<file path="src/rtl/io_bus_responder.sv">
// IO-bus responder: one-hot word decode for a 6-bit LED register, a UART TX data port
// backed by a circular FIFO, and a UART status word; queued bytes go out as 8N1 frames.
module io_bus_responder #(
  parameter int CLK_FREQ_HZ = 10000000,
  parameter int BAUD_RATE   = 1000000,
  parameter int FIFO_DEPTH  = 8
) (
  input  logic        clk,
  input  logic        resetn,
  input  logic [31:0] IO_mem_addr,
  input  logic [31:0] IO_mem_wdata,
  input  logic        IO_mem_wr,
  output logic [31:0] IO_mem_rdata,
  output logic [5:0]  LEDS,
  output logic        UART_TX
);

  localparam int DIV = CLK_FREQ_HZ / BAUD_RATE;
  localparam int CW  = $clog2(DIV);
  localparam int PW  = $clog2(FIFO_DEPTH);
  localparam logic [CW-1:0] BIT_LAST = CW'(DIV - 1);
  localparam logic [4:0]    DEPTH5   = 5'(FIFO_DEPTH);

  typedef enum logic [1:0] {IDLE, START, DATA, STOP} txState_e;

  logic          selLeds, selData, selStat;
  logic [5:0]    ledsQ, ledsD;
  logic          ovfQ, ovfD;
  logic [4:0]    countQ, countD;
  logic [PW-1:0] wrPtrQ, rdPtrQ;
  logic [7:0]    fifoMem [FIFO_DEPTH];
  txState_e      stateQ, stateD;
  logic [CW-1:0] bitCntQ, bitCntD;
  logic [2:0]    bitIdxQ, bitIdxD;
  logic [7:0]    shiftQ, shiftD;
  logic          txQ, txD;
  logic          push, pop, full, empty, accept, drop, bitDone;
  logic [31:0]   status;
  logic          unusedBits;

  // Only word-address bits 0..2 take part in decode; everything else is ignored.
  assign selLeds    = IO_mem_addr[2];
  assign selData    = IO_mem_addr[3];
  assign selStat    = IO_mem_addr[4];
  assign unusedBits = ^{IO_mem_addr[31:5], IO_mem_addr[1:0], IO_mem_wdata[31:8]};

  assign full    = (countQ == DEPTH5);
  assign empty   = (countQ == 5'd0);
  assign push    = IO_mem_wr & selData;
  assign accept  = push & (~full | pop);
  assign drop    = push & full & ~pop;
  assign bitDone = (bitCntQ == '0);

  always_comb begin
    ledsD = ledsQ;
    if (IO_mem_wr && selLeds) ledsD = IO_mem_wdata[5:0];
    ovfD = ovfQ;
    if (IO_mem_wr && selStat) ovfD = 1'b0;
    if (drop) ovfD = 1'b1;
    countD = countQ;
    case ({accept, pop})
      2'b10:   countD = countQ + 5'd1;
      2'b01:   countD = countQ - 5'd1;
      default: countD = countQ;
    endcase
  end

  always_comb begin
    stateD  = stateQ;
    bitCntD = bitCntQ;
    bitIdxD = bitIdxQ;
    shiftD  = shiftQ;
    pop     = 1'b0;
    case (stateQ)
      IDLE: begin
        if (!empty) begin
          pop     = 1'b1;
          stateD  = START;
          bitCntD = BIT_LAST;
          shiftD  = fifoMem[rdPtrQ];
        end
      end
      START: begin
        if (bitDone) begin
          stateD  = DATA;
          bitCntD = BIT_LAST;
          bitIdxD = 3'd0;
        end else begin
          bitCntD = bitCntQ - 1'b1;
        end
      end
      DATA: begin
        if (bitDone) begin
          bitCntD = BIT_LAST;
          if (bitIdxQ == 3'd7) begin
            stateD = STOP;
          end else begin
            shiftD  = shiftQ >> 1;
            bitIdxD = bitIdxQ + 3'd1;
          end
        end else begin
          bitCntD = bitCntQ - 1'b1;
        end
      end
      STOP: begin
        // Chain straight into the next start bit so queued bytes leave with no idle gap.
        if (bitDone) begin
          if (!empty) begin
            pop     = 1'b1;
            stateD  = START;
            bitCntD = BIT_LAST;
            shiftD  = fifoMem[rdPtrQ];
          end else begin
            stateD = IDLE;
          end
        end else begin
          bitCntD = bitCntQ - 1'b1;
        end
      end
      default: stateD = IDLE;
    endcase
    case (stateD)
      START:   txD = 1'b0;
      DATA:    txD = shiftD[0];
      default: txD = 1'b1;
    endcase
  end

  always_ff @(posedge clk or negedge resetn) begin
    if (!resetn) begin
      ledsQ   <= '0;
      ovfQ    <= 1'b0;
      countQ  <= '0;
      wrPtrQ  <= '0;
      rdPtrQ  <= '0;
      stateQ  <= IDLE;
      bitCntQ <= '0;
      bitIdxQ <= '0;
      shiftQ  <= '0;
      txQ     <= 1'b1;
    end else begin
      ledsQ   <= ledsD;
      ovfQ    <= ovfD;
      countQ  <= countD;
      stateQ  <= stateD;
      bitCntQ <= bitCntD;
      bitIdxQ <= bitIdxD;
      shiftQ  <= shiftD;
      txQ     <= txD;
      if (accept) wrPtrQ <= wrPtrQ + 1'b1;
      if (pop)    rdPtrQ <= rdPtrQ + 1'b1;
    end
  end

  always_ff @(posedge clk) begin
    if (accept) fifoMem[wrPtrQ] <= IO_mem_wdata[7:0];
  end

  assign status = {21'b0, ovfQ, full, (stateQ != IDLE), 3'b0, countQ};

  always_comb begin
    IO_mem_rdata = '0;
    if (selLeds) IO_mem_rdata = IO_mem_rdata | {26'b0, ledsQ};
    if (selStat) IO_mem_rdata = IO_mem_rdata | status;
  end

  assign LEDS    = ledsQ;
  assign UART_TX = txQ;

endmodule

</file>
<file path="config.mk">
export PLATFORM = ihp-sg13g2
export DESIGN_NAME = io_bus_responder
export DESIGN_NICKNAME = d
export VERILOG_FILES = /design/src/rtl/io_bus_responder.sv
export SDC_FILE = /design/constraint.sdc
export NUM_CORES = 1
export LEC_CHECK = 0
export BUFFER_PORTS_ARGS = -buffer_cell sg13g2_buf_2
export CORE_ASPECT_RATIO = 1.4
export CORE_UTILIZATION = 56
export CTS_CLUSTER_SIZE = 5
export DETAILED_ROUTE_END_ITERATION = 12
export PLACE_DENSITY = 0.86
export SETUP_SLACK_MARGIN = 0.5
export SLEW_MARGIN = 10
export SYNTH_ARGS = -nofsm -noshare
export SYNTH_HDL_FRONTEND = slang
export SYNTH_SLANG_ARGS = --single-unit
</file>
<file path="constraint.sdc">
create_clock -name clk -period 1.7 [get_ports clk]
set_input_delay 0.51 -clock clk [delete_from_list [all_inputs] [get_ports clk]]
set_output_delay 0.51 -clock clk [all_outputs]
set_load 0.02 [all_outputs]
</file>
Word level (Yosys, flattened, before mapping)

Memories as Yosys holds them, arrays and structs flattened.
Index checks and enable logic that the tools add are counted.

Flip-flop bits (word level): 36
RAM bits: 64
Input port bits: 67
Output and inout port bits: 39
Logic and storage cells: 83
Memories: 1

Add/sub/neg operators: 6
Equal/unequal tests: 13
Muxes and demuxes: 31
Bitwise logic cells: 8
Reductions and logical operators: 13

Memories:

| name    | words | width | rd ports | clocked after Yosys merged registers in | write ports | line | source |
|---|---|---|---|---|---|---|---|
| fifoMem | 8     | 8     | 1        | 0                                       | 1           | 31   | `logic [7:0] fifoMem [FIFO_DEPTH];` |

Operators with widths:

| operator              | count |
|---|---|
| $mux W32              | 1 |
| $mux W8               | 4 |
| $or A32 B11 Y32       | 1 |
| $pmux W8 S3           | 1 |
| $mux W4               | 3 |
| $pmux W4 S3           | 1 |
| $mux W2               | 5 |
| $pmux W5 S2           | 1 |
| $add A3 B1 Y3 const B | 3 |
| $mux W3               | 3 |
| $eq A2 B2 Y1 const B  | 4 |
| $ne A2 B2 Y1 const B  | 4 |
| $pmux W2 S4           | 1 |
| $reduce_and A4 Y1     | 2 |
| $reduce_bool A2 Y1    | 4 |
| $mux W1               | 7 |
| $eq A2 B1 Y1 const B  | 3 |
| $mux W6               | 1 |
| $pmux W3 S2           | 1 |
| $add A5 B1 Y5 const B | 1 |
| $eq A5 B4 Y1 const B  | 1 |
| $logic_not A5 Y1      | 1 |
| $sub A5 B1 Y5 const B | 1 |
| $and A1 B1 Y1         | 4 |
| other kinds (10)      | 13 |

Longest topological paths before layout

Gate-level depths: netlist of run 1.

Depth after elaboration: 8
Gate-level depth with buffers: 8

Worst setup path after synthesis of run 1

OpenSTA, ideal clock, no wires.

Path kind: input port to flip-flop
Start: input port IO_mem_addr[3]
End: memory fifoMem[1][0]
Data arrival time: 1339 ps
Required time: 1578 ps
Slack: 239 ps
Stages: 7
Buffers on the path: 2
Path through: and2_1 -> buf_1 -> and2_1 -> o21ai_1 -> nor3_1 -> buf_2 -> mux2_1

Cells in the longest elaborated chain, start to end: 4

Ends and longest elaborated chain:

| what                          | line | source |
|---|---|---|
| start: declaration            | 10   | `input logic [31:0] IO_mem_addr,` |
| $and A1 B1 Y1                 | 49   | `assign push = IO_mem_wr & selData;` |
| $and A1 B1 Y1                 | 50   | `assign accept = push & (~full \| pop);` |
| $mux W1                       | 156  | `if (accept) fifoMem[wrPtrQ] <= IO_mem_wdata[7:0];` |
| $mux W1 (not written as such) | 156  |  |
| end: declaration              | 31   |  |

No other way between the ends.

Worst setup path after layout of run 1

Start: register countQ[0]
End: memory fifoMem[1][0]

Cells in the longest elaborated chain, start to end: 8
Elaborated cells between the ends (all ways): 10

Ends and longest elaborated chain:

| what                              | line    | source |
|---|---|---|
| start: declaration                | 29      | `logic [4:0] countQ, countD;` |
| start signal: assignment          | 144     | `countQ <= countD;` |
| $logic_not A5 Y1                  | 48      | `assign empty = (countQ == 5'd0);` |
| $mux W1                           | 76, 108 |  |
| $mux W1                           | 107     | `if (bitDone) begin` |
| $pmux W1 S2                       | 74      | `case (stateQ)` |
| $or A1 B1 Y1 (*)                  | 50      |  |
| $and A1 B1 Y1 (*)                 | 50      |  |
| $mux W1 (*)                       | 156     |  |
| $mux W1 (not written as such) (*) | 156     |  |

Every way passes the cells marked *; elsewhere a longest branch is shown, timed or not.

==> results of run 1 <==
-- placed cells by master (no fill, tap or decap), types with 6 or more instances in the layout --
cell type / instances
buf_16: 19
mux2_1: 76
tielo: 23
buf_8: 33
buf_2: 44
and2_1: 8
nand2_1: 11
mux4_1: 16
a21oi_1: 6
nand2_2: 9
dfrbpq_1: 87
xnor2_1: 10
nor2_1: 10
a22oi_1: 13
nand3_1: 14
nor2_2: 7
o21ai_1: 27
dfrbpq_2: 13
nor2b_1: 8
inv_1: 19
buf_1: 45
tiehi: 64
a21oi_2: 8
-- cells in the mapped netlist (all sizes together) --
cell type  count  area (sq um)
a21o           3          38.1
a21oi         14           127
a221oi         2          29.0
a22oi         13           141
and2           9          81.6
and3           2          25.4
buf           65           513
dfrbpq       100          4900
inv           13          70.8
mux2          76          1380
mux4          16           610
nand2         20           149
nand2b         3          27.2
nand3         14           127
nand3b         1          12.7
nand4          4          43.5
nor2          17           127
nor2b         13           122
nor3           7          63.5
nor4           6          87.1
o21ai         27           245
or2            2          18.1
or3            1          12.7
or4            1          14.5
tiehi          1          7.26
tielo          1          7.26
xnor2         10           145
xor2           1          14.5
-- cells by family (layout without fill, tap and decap cells) --
| logic type | count (synthesis) | after routing | share of synthesized area |
|---|---|---|---|
| AO/OA/AOI/OAI | 59 | 59 | 0.0635 |
| XOR/XNOR | 11 | 11 | 0.0175 |
| buffers and inverters | 78 | 169 | 0.0639 |
| flip-flops | 100 | 100 | 0.536 |
| multiplexers | 92 | 92 | 0.218 |
| other | 2 | 87 | 0.00159 |
| AND/OR/NAND/NOR | 100 | 100 | 0.0997 |
-- how the worst max path moves through the flow --
stage / slack (ps) / endpoint / from / depth (start not counted)
global route: 140 / fifoMem[1][2]$_DFFE_PP_ / countQ[0]$_DFFE_PN0P_ / 10
global placement: 170 / fifoMem[7][6]$_DFFE_PP_ / IO_mem_wr / 7
detailed placement: 110 / fifoMem[7][0]$_DFFE_PP_ / IO_mem_wr / 7
floorplan: 320 / fifoMem[1][0]$_DFFE_PP_ / IO_mem_addr[3] / 7
finish: 190 / fifoMem[1][0]$_DFFE_PP_ / countQ[0]$_DFFE_PN0P_ / 10
CTS: 280 / IO_mem_rdata[9] / countQ[2]$_DFFE_PN0P_ / 4
-- metal layers --
| metal | share of wire | vias up |
|---|---|---|
| Metal1 | - | 1888 |
| Metal2 | 0.53 | 2002 |
| Metal3 | 0.34 | 358 |
| Metal4 | 0.13 | 7 |
| Metal5 | 0.0017 | - |
-- timing repair --
action,4_1_cts,5_1_grt
gates resized for setup,71,59
endpoints found under the setup margin,89,102
setup buffers,36,24
cloned,0,0
pin swaps,17,32
endpoints found under the hold margin,0,0
-- per-stage QoR --
stage                     total power [uW]  cells  hold slack (ps)
final                                10800    618              307
after global routing                 11200    618              316
after CTS                            10100    594              290
after detailed placement              7570    529              282
after global placement                7440    529              273
after floorplan                       7030    527              263
-- area by class of cell --
| class | instances | area, sq um | share of cell area |
|---|---|---|---|
| flip-flops and latches | 100 | 4920 | 0.413 |
| multi-input cells | 262 | 3810 | 0.319 |
| repair buffers | 127 | 1660 | 0.139 |
| clock buffers | 17 | 749 | 0.0629 |
| tie cells | 87 | 631 | 0.0530 |
| inverters | 13 | 85.3 | 0.00715 |
| clock inverters | 12 | 65.3 | 0.00548 |
-- where the power goes --
group          switching [uW]  internal (uW)
combinational            1520           1950
clock                     749           1430
sequential                525           4660
-- registers in the layout (all words and copies together), names as in the netlist --
signal and flops:
LEDS 6, fifoMem 64, bitIdxQ 3, ovfQ 1, countQ 5, stateQ 2
bitCntQ 4, UART_TX 1, rdPtrQ 3, wrPtrQ 3, shiftQ 8
-- worst max-delay path, stage by stage (launching register included) --
cell and delay, ps:
dfrbpq_2 190, nor4_2 200, nand2_2 100, buf_2 110
buf_8 80, buf_2 80, o21ai_1 190, buf_2 140
nor3_2 40, buf_8 110, mux2_1 150
==> results.json, run 1 <==
{
  "max_fanout_violation_count": 1,
  "metal3_usage": 0.123,
  "rsz0062_at_grt": "true",
  "die_y_um": 186,
  "fmax_ghz": 0.662,
  "rr_endpoint": "fifoMem[1][0]$_DFFE_PP_",
  "worst_hold_path_type": "reg -> reg",
  "postLayoutCoreUtil": 0.752,
  "htree_levels": 4,
  "crit_type": "reg -> reg",
  "final_min_period_ps": 1510,
  "vias": 4255,
  "detail_route.first_pass.iterations": 5,
  "tightestPinTransition_ps": 297,
  "fraction_of_layout_cells_with_a_size_suffix_above_1": 0.256,
  "tap-cell-count": 0,
  "gp_congestion": 0.449,
  "cp_max_fo": 8,
  "yosys_warn_count": 1,
  "clk_latency_ps": 310,
  "timing.clock.skew_ps": 20.8,
  "finalSetupViolCount": 0,
  "hold_buffers": 0,
  "end_kind": "flip-flop",
  "ff2ff_path_depth": 10,
  "ctsLongestPathBuffers": 2,
  "worst_path_setup_slack_after_routing_ps": 189,
  "final_design_area_no_fill_sq_um": 11900,
  "design.core.area_sq_um": 15900,
  "gr_busiest_metal": "Metal2",
  "synthesis.area_per_instance_sq_um": 20.7,
  "clock-root-buffer": "buf_8",
  "antenna_violations_before_repair": 0,
  "port_buffers": 29,
  "cellLeakagePower_uw": 0.371,
  "globalRoutemetal4Util": 0.00446,
  "metal2Wirelength_um": 11700,
  "die-area_sq_um": 26600,
  "overflow": 0,
  "num_antenna_cells": 0,
  "finalSetupTns_ps": 0,
  "clkSlewWorstSetupHoldPaths_ps": 30,
  "areal_power_density_over_the_cells_nw_per_um2": 909,
  "sequential_area_share_after_synthesis": 0.536,
  "routedWlPerCell_um": 35.6,
  "clock_sink_count": 100,
  "floorplan.rows": 39,
  "area_growth_syn_to_layout_pct": 30.5,
  "setup.worst_path.start_class": "flip-flop",
  "drt_first_iter_violations": 452,
  "vias_per_cell": 6.89,
  "die_width_um": 143,
  "grtUsageTotal": 0.0985,
  "grt_pass1_vias": 3847,
  "numCtsBuffers": 17,
  "timing.final.hold_violations": 0,
  "grt_max_degree": 17,
  "hold_path_startpoint": "shiftQ[2]$_DFFE_PN0P_",
  "tritoncts": "done",
  "arrival_ps": 1690,
  "worst_ir_drop_vdd_v": 0.0150,
  "final.fill_count": 526,
  "synthDistinctLibCells": 34,
  "violations_in_the_final_reports": "fanout limit",
  "worst_ep_required_time_ps": 1880,
  "synth.ff_latch_count": 100,
  "detail-route-antenna-nets": 0,
  "dpl-instance-area_sq_um": 9840,
  "slew-limit-headroom": 0.882,
  "timing.hold.worst_path_depth": 2,
  "instance_count_of_the_mapped_netlist": 442,
  "final-max-slew-violation-count": 0,
  "wl_um": 22000,
  "place_ws_ps": 106,
  "wl_metal4_um": 2840,
  "hold_path_end": "shiftQ[2]$_DFFE_PN0P_",
  "post_synth_instance_area_sq_um": 9140,
  "hpwl_um": 11600,
  "reg2reg_from": "countQ[0]$_DFFE_PN0P_",
  "final_min_period_over_clock_period": 0.889,
  "regToRegSetupSlack_ps": 190,
  "grt_pass1_wl_um": 28700,
  "grtUsagemetal2": 0.285,
  "io-pin-count": 106,
  "run_status": "complete, but fails checks",
  "finalNetCount": 675,
  "initial_util": 0.576,
  "route.detailed.drc": 0,
  "dr_wl_metal3_um": 7400,
  "cap_viol_max_count": 0
}
(Power assumes the default switching activity.)
==> run 2, diff against run 1 <==
--- a/config.mk
+++ b/config.mk
@@ -5,12 +5,13 @@
 export SDC_FILE = /design/constraint.sdc
 export NUM_CORES = 1
 export LEC_CHECK = 0
+export ABC_AREA = 1
 export BUFFER_PORTS_ARGS = -buffer_cell sg13g2_buf_2
 export CORE_ASPECT_RATIO = 1.4
 export CORE_UTILIZATION = 56
 export CTS_CLUSTER_SIZE = 5
 export DETAILED_ROUTE_END_ITERATION = 12
-export PLACE_DENSITY = 0.86
+export PLACE_DENSITY = 0.87
 export SETUP_SLACK_MARGIN = 0.5
 export SLEW_MARGIN = 10
 export SYNTH_ARGS = -nofsm -noshare
==> results.json, run 2 <==
{
  "wl_um": 27100,
  "postSynth.topFlopCell": "dfrbpq_1",
  "timing.clock.skew_ps": 11.9,
  "post_synth_instance_area_sq_um": 9030,
  "num_antenna_cells": 0,
  "clock-root-buffer": "buf_8",
  "register_share_of_total_power": 0.538,
  "synthTopCellsByCount": "124 x nand2_1, 100 x dfrbpq_1, 93 x o21ai_1",
  "switching_power_uw": 2190,
  "design.core.area_sq_um": 15800,
  "synthDistinctLibCells": 25,
  "worst_setup_path_startpoint": "bitCntQ[1]$_DFF_PN0_",
  "postLayoutCoreUtil": 0.805,
  "drt_first_iter_violations": 742,
  "tap-cell-count": 0,
  "finalNetCount": 885,
  "p_int_uw": 6530,
  "numCtsBuffers": 17,
  "post-synth-top-count-cell": "nand2_1",
  "grt_max_degree": 17,
  "grt_pass1_wl_um": 32800,
  "cap_viol_max_count": 0,
  "arrival_ps": 1880,
  "sequential_area_share_after_synthesis": 0.543,
  "port_buffers": 29,
  "power.clock.fraction": 0.253,
  "sw_frac_of_total": 0.251,
  "worst_ep_required_time_ps": 1850,
  "final_min_period_ps": 1730,
  "final_design_area_no_fill_sq_um": 12700,
  "slew-limit-headroom": 0.881,
  "final.fill_count": 490,
  "tightestPinTransition_ps": 297,
  "most_frequent_cells_in_the_layout": "93 x o21ai_1, 87 x dfrbpq_1, 84 x buf_1, 69 x nand2_2, 64 x tiehi",
  "multiInputGateArea_sq_um": 3780,
  "ctsLongestPathBuffers": 2,
  "grtUsageTotal": 0.113,
  "detail-route-antenna-nets": 0,
  "dpl-instance-area_sq_um": 9910,
  "overflow": 0,
  "violations_in_the_final_reports": "fanout limit, setup timing",
  "clk_latency_ps": 310,
  "instance_count_of_the_mapped_netlist": 595,
  "synthesis.area_per_instance_sq_um": 15.2,
  "worst_hold_path_type": "reg -> reg",
  "hpwl_um": 12700,
  "crit_type": "reg -> reg",
  "run_status": "complete, but fails checks",
  "routedWlPerCell_um": 32.8,
  "timing.final.hold_violations": 0,
  "end_kind": "flip-flop",
  "die-area_sq_um": 26400,
  "synth_top_area_frac": 0.543,
  "ff_latch_area_sq_um": 4920,
  "total_power_uw": 8720,
  "registers.top_by_ff_count": "fifoMem",
  "final_common_cell": "o21ai_1",
  "antenna_violations_before_repair": 0,
  "vias_per_cell": 6.76,
  "die_width_um": 142,
  "clkSlewWorstSetupHoldPaths_ps": 30,
  "die_y_um": 185,
  "initial_util": 0.572,
  "htree_levels": 4,
  "max_fanout_violation_count": 1,
  "route.detailed.drc": 0,
  "finalSetupViolCount": 2,
  "areal_power_density_over_the_cells_nw_per_um2": 687,
  "io-pin-count": 106,
  "vias": 5595,
  "yosys_warn_count": 1,
  "tritoncts": "done",
  "worst_ir_drop_vdd_v": 0.00836,
  "finish.cell_count_without_fillers": 828,
  "clock_sink_count": 100,
  "largest_register_ff_count": 64,
  "synth.ff_latch_count": 100,
  "regToRegSetupSlack_ps": -30,
  "detail_route.first_pass.iterations": 5,
  "grt_pass1_vias": 4727,
  "fmax_ghz": 0.577,
  "setup.worst_path.start_class": "flip-flop",
  "reg2reg_from": "bitCntQ[1]$_DFF_PN0_",
  "fraction_of_layout_cells_with_a_size_suffix_above_1": 0.284,
  "gp_congestion": 0.469,
  "floorplan.rows": 39,
  "hold_path_startpoint": "fifoMem[4][7]$_DFFE_PP_",
  "area_growth_syn_to_layout_pct": 40.6,
  "worst_path_setup_slack_after_routing_ps": -32.2,
  "power_frac_comb": 0.209,
  "synth.top_cells.by_area": "dfrbpq_1 54%, nand2_1 10%, o21ai_1 9.3%",
  "cp_max_fo": 8,
  "final_min_period_over_clock_period": 1.02,
  "cellLeakagePower_uw": 0.329,
  "place.detailed.instances": 707,
  "yosys.area.top_type": "dfrbpq_1",
  "rsz0062_at_grt": "true",
  "final-max-slew-violation-count": 0
}
## run 2: path summary, 6_finish.rpt
check	depth (start not counted)	to
worst max-delay path	13	fifoMem[0][3]$_DFFE_PP_
worst min-delay path	2	fifoMem[4][7]$_DFFE_PP_
worst max register to register	13	fifoMem[0][3]$_DFFE_PP_
worst min register to register	2	fifoMem[4][7]$_DFFE_PP_
max in group asynchronous	3	wrPtrQ[2]$_DFFE_PN0P_
min in group asynchronous	1	countQ[1]$_DFFE_PN0P_
## run 2: worst max-delay path, stage by stage (launching register included)
cell,delay (ps)
dfrbpq_2,190
nor2_2,90
nand3_1,180
nand2_2,90
nand2_2,80
nand2_2,60
nand2_2,80
buf_1,90
inv_2,40
buf_1,110
nand4_1,200
buf_4,170
buf_16,90
o21ai_1,130
## run 2: final cells by class
| type | instances | area share |
|---|---|---|
| tie | 87 | 0.0497 |
| clock inverter | 12 | 0.00514 |
| timing repair buffer | 170 | 0.175 |
| inverter | 47 | 0.0257 |
| multi-input combinational | 395 | 0.298 |
| sequential | 100 | 0.388 |
| clock buffer | 17 | 0.0590 |
## run 2: logic make-up after synthesis
family / synth area share
AO/OA/AOI/OAI: 0.133
flip-flops: 0.543
AND/OR/NAND/NOR: 0.233
XOR/XNOR: 0.0145
buffers and inverters: 0.0762
other: 0.00161
## run 2: repair_timing
action,in CTS,in global routing
resized for setup,122,95
hold buffers,0,0
setup buffers,54,38
gates cloned,0,0
setup endpoints to repair,91,106
pin swaps,22,39
## run 2: power groups by stage
stage | clock [uW] | combinational, uW | sequential, uW
6_report | 2210 | 1820 | 4690
5_1_grt | 2290 | 1970 | 4730
4_1_cts | 2160 | 1410 | 4590
3_5_place_dp | 0 | 1150 | 4580
3_3_place_gp | 0 | 1090 | 4550
2_1_floorplan | 0 | 916 | 4480
## run 2: per-stage QoR
stage / setup slack [ps] / hold WS [ps] / TNS (ps)
global placement: 128 / 275 / 0
CTS: 287 / 288 / 0
finish: -32.2 / 289 / -42.2
global route: -168 / 307 / -1270
floorplan: 414 / 266 / 0
detailed placement: 91.7 / 281 / 0
## run 2: per-layer routing
layer | vias up | GRT usage | wire length [um]
Metal1 | 2388 | - | -
Metal2 | 2589 | 0.324 | 13200
Metal3 | 616 | 0.127 | 8340
Metal4 | 2 | 0.0238 | 5560
Metal5 | - | 0 | 7
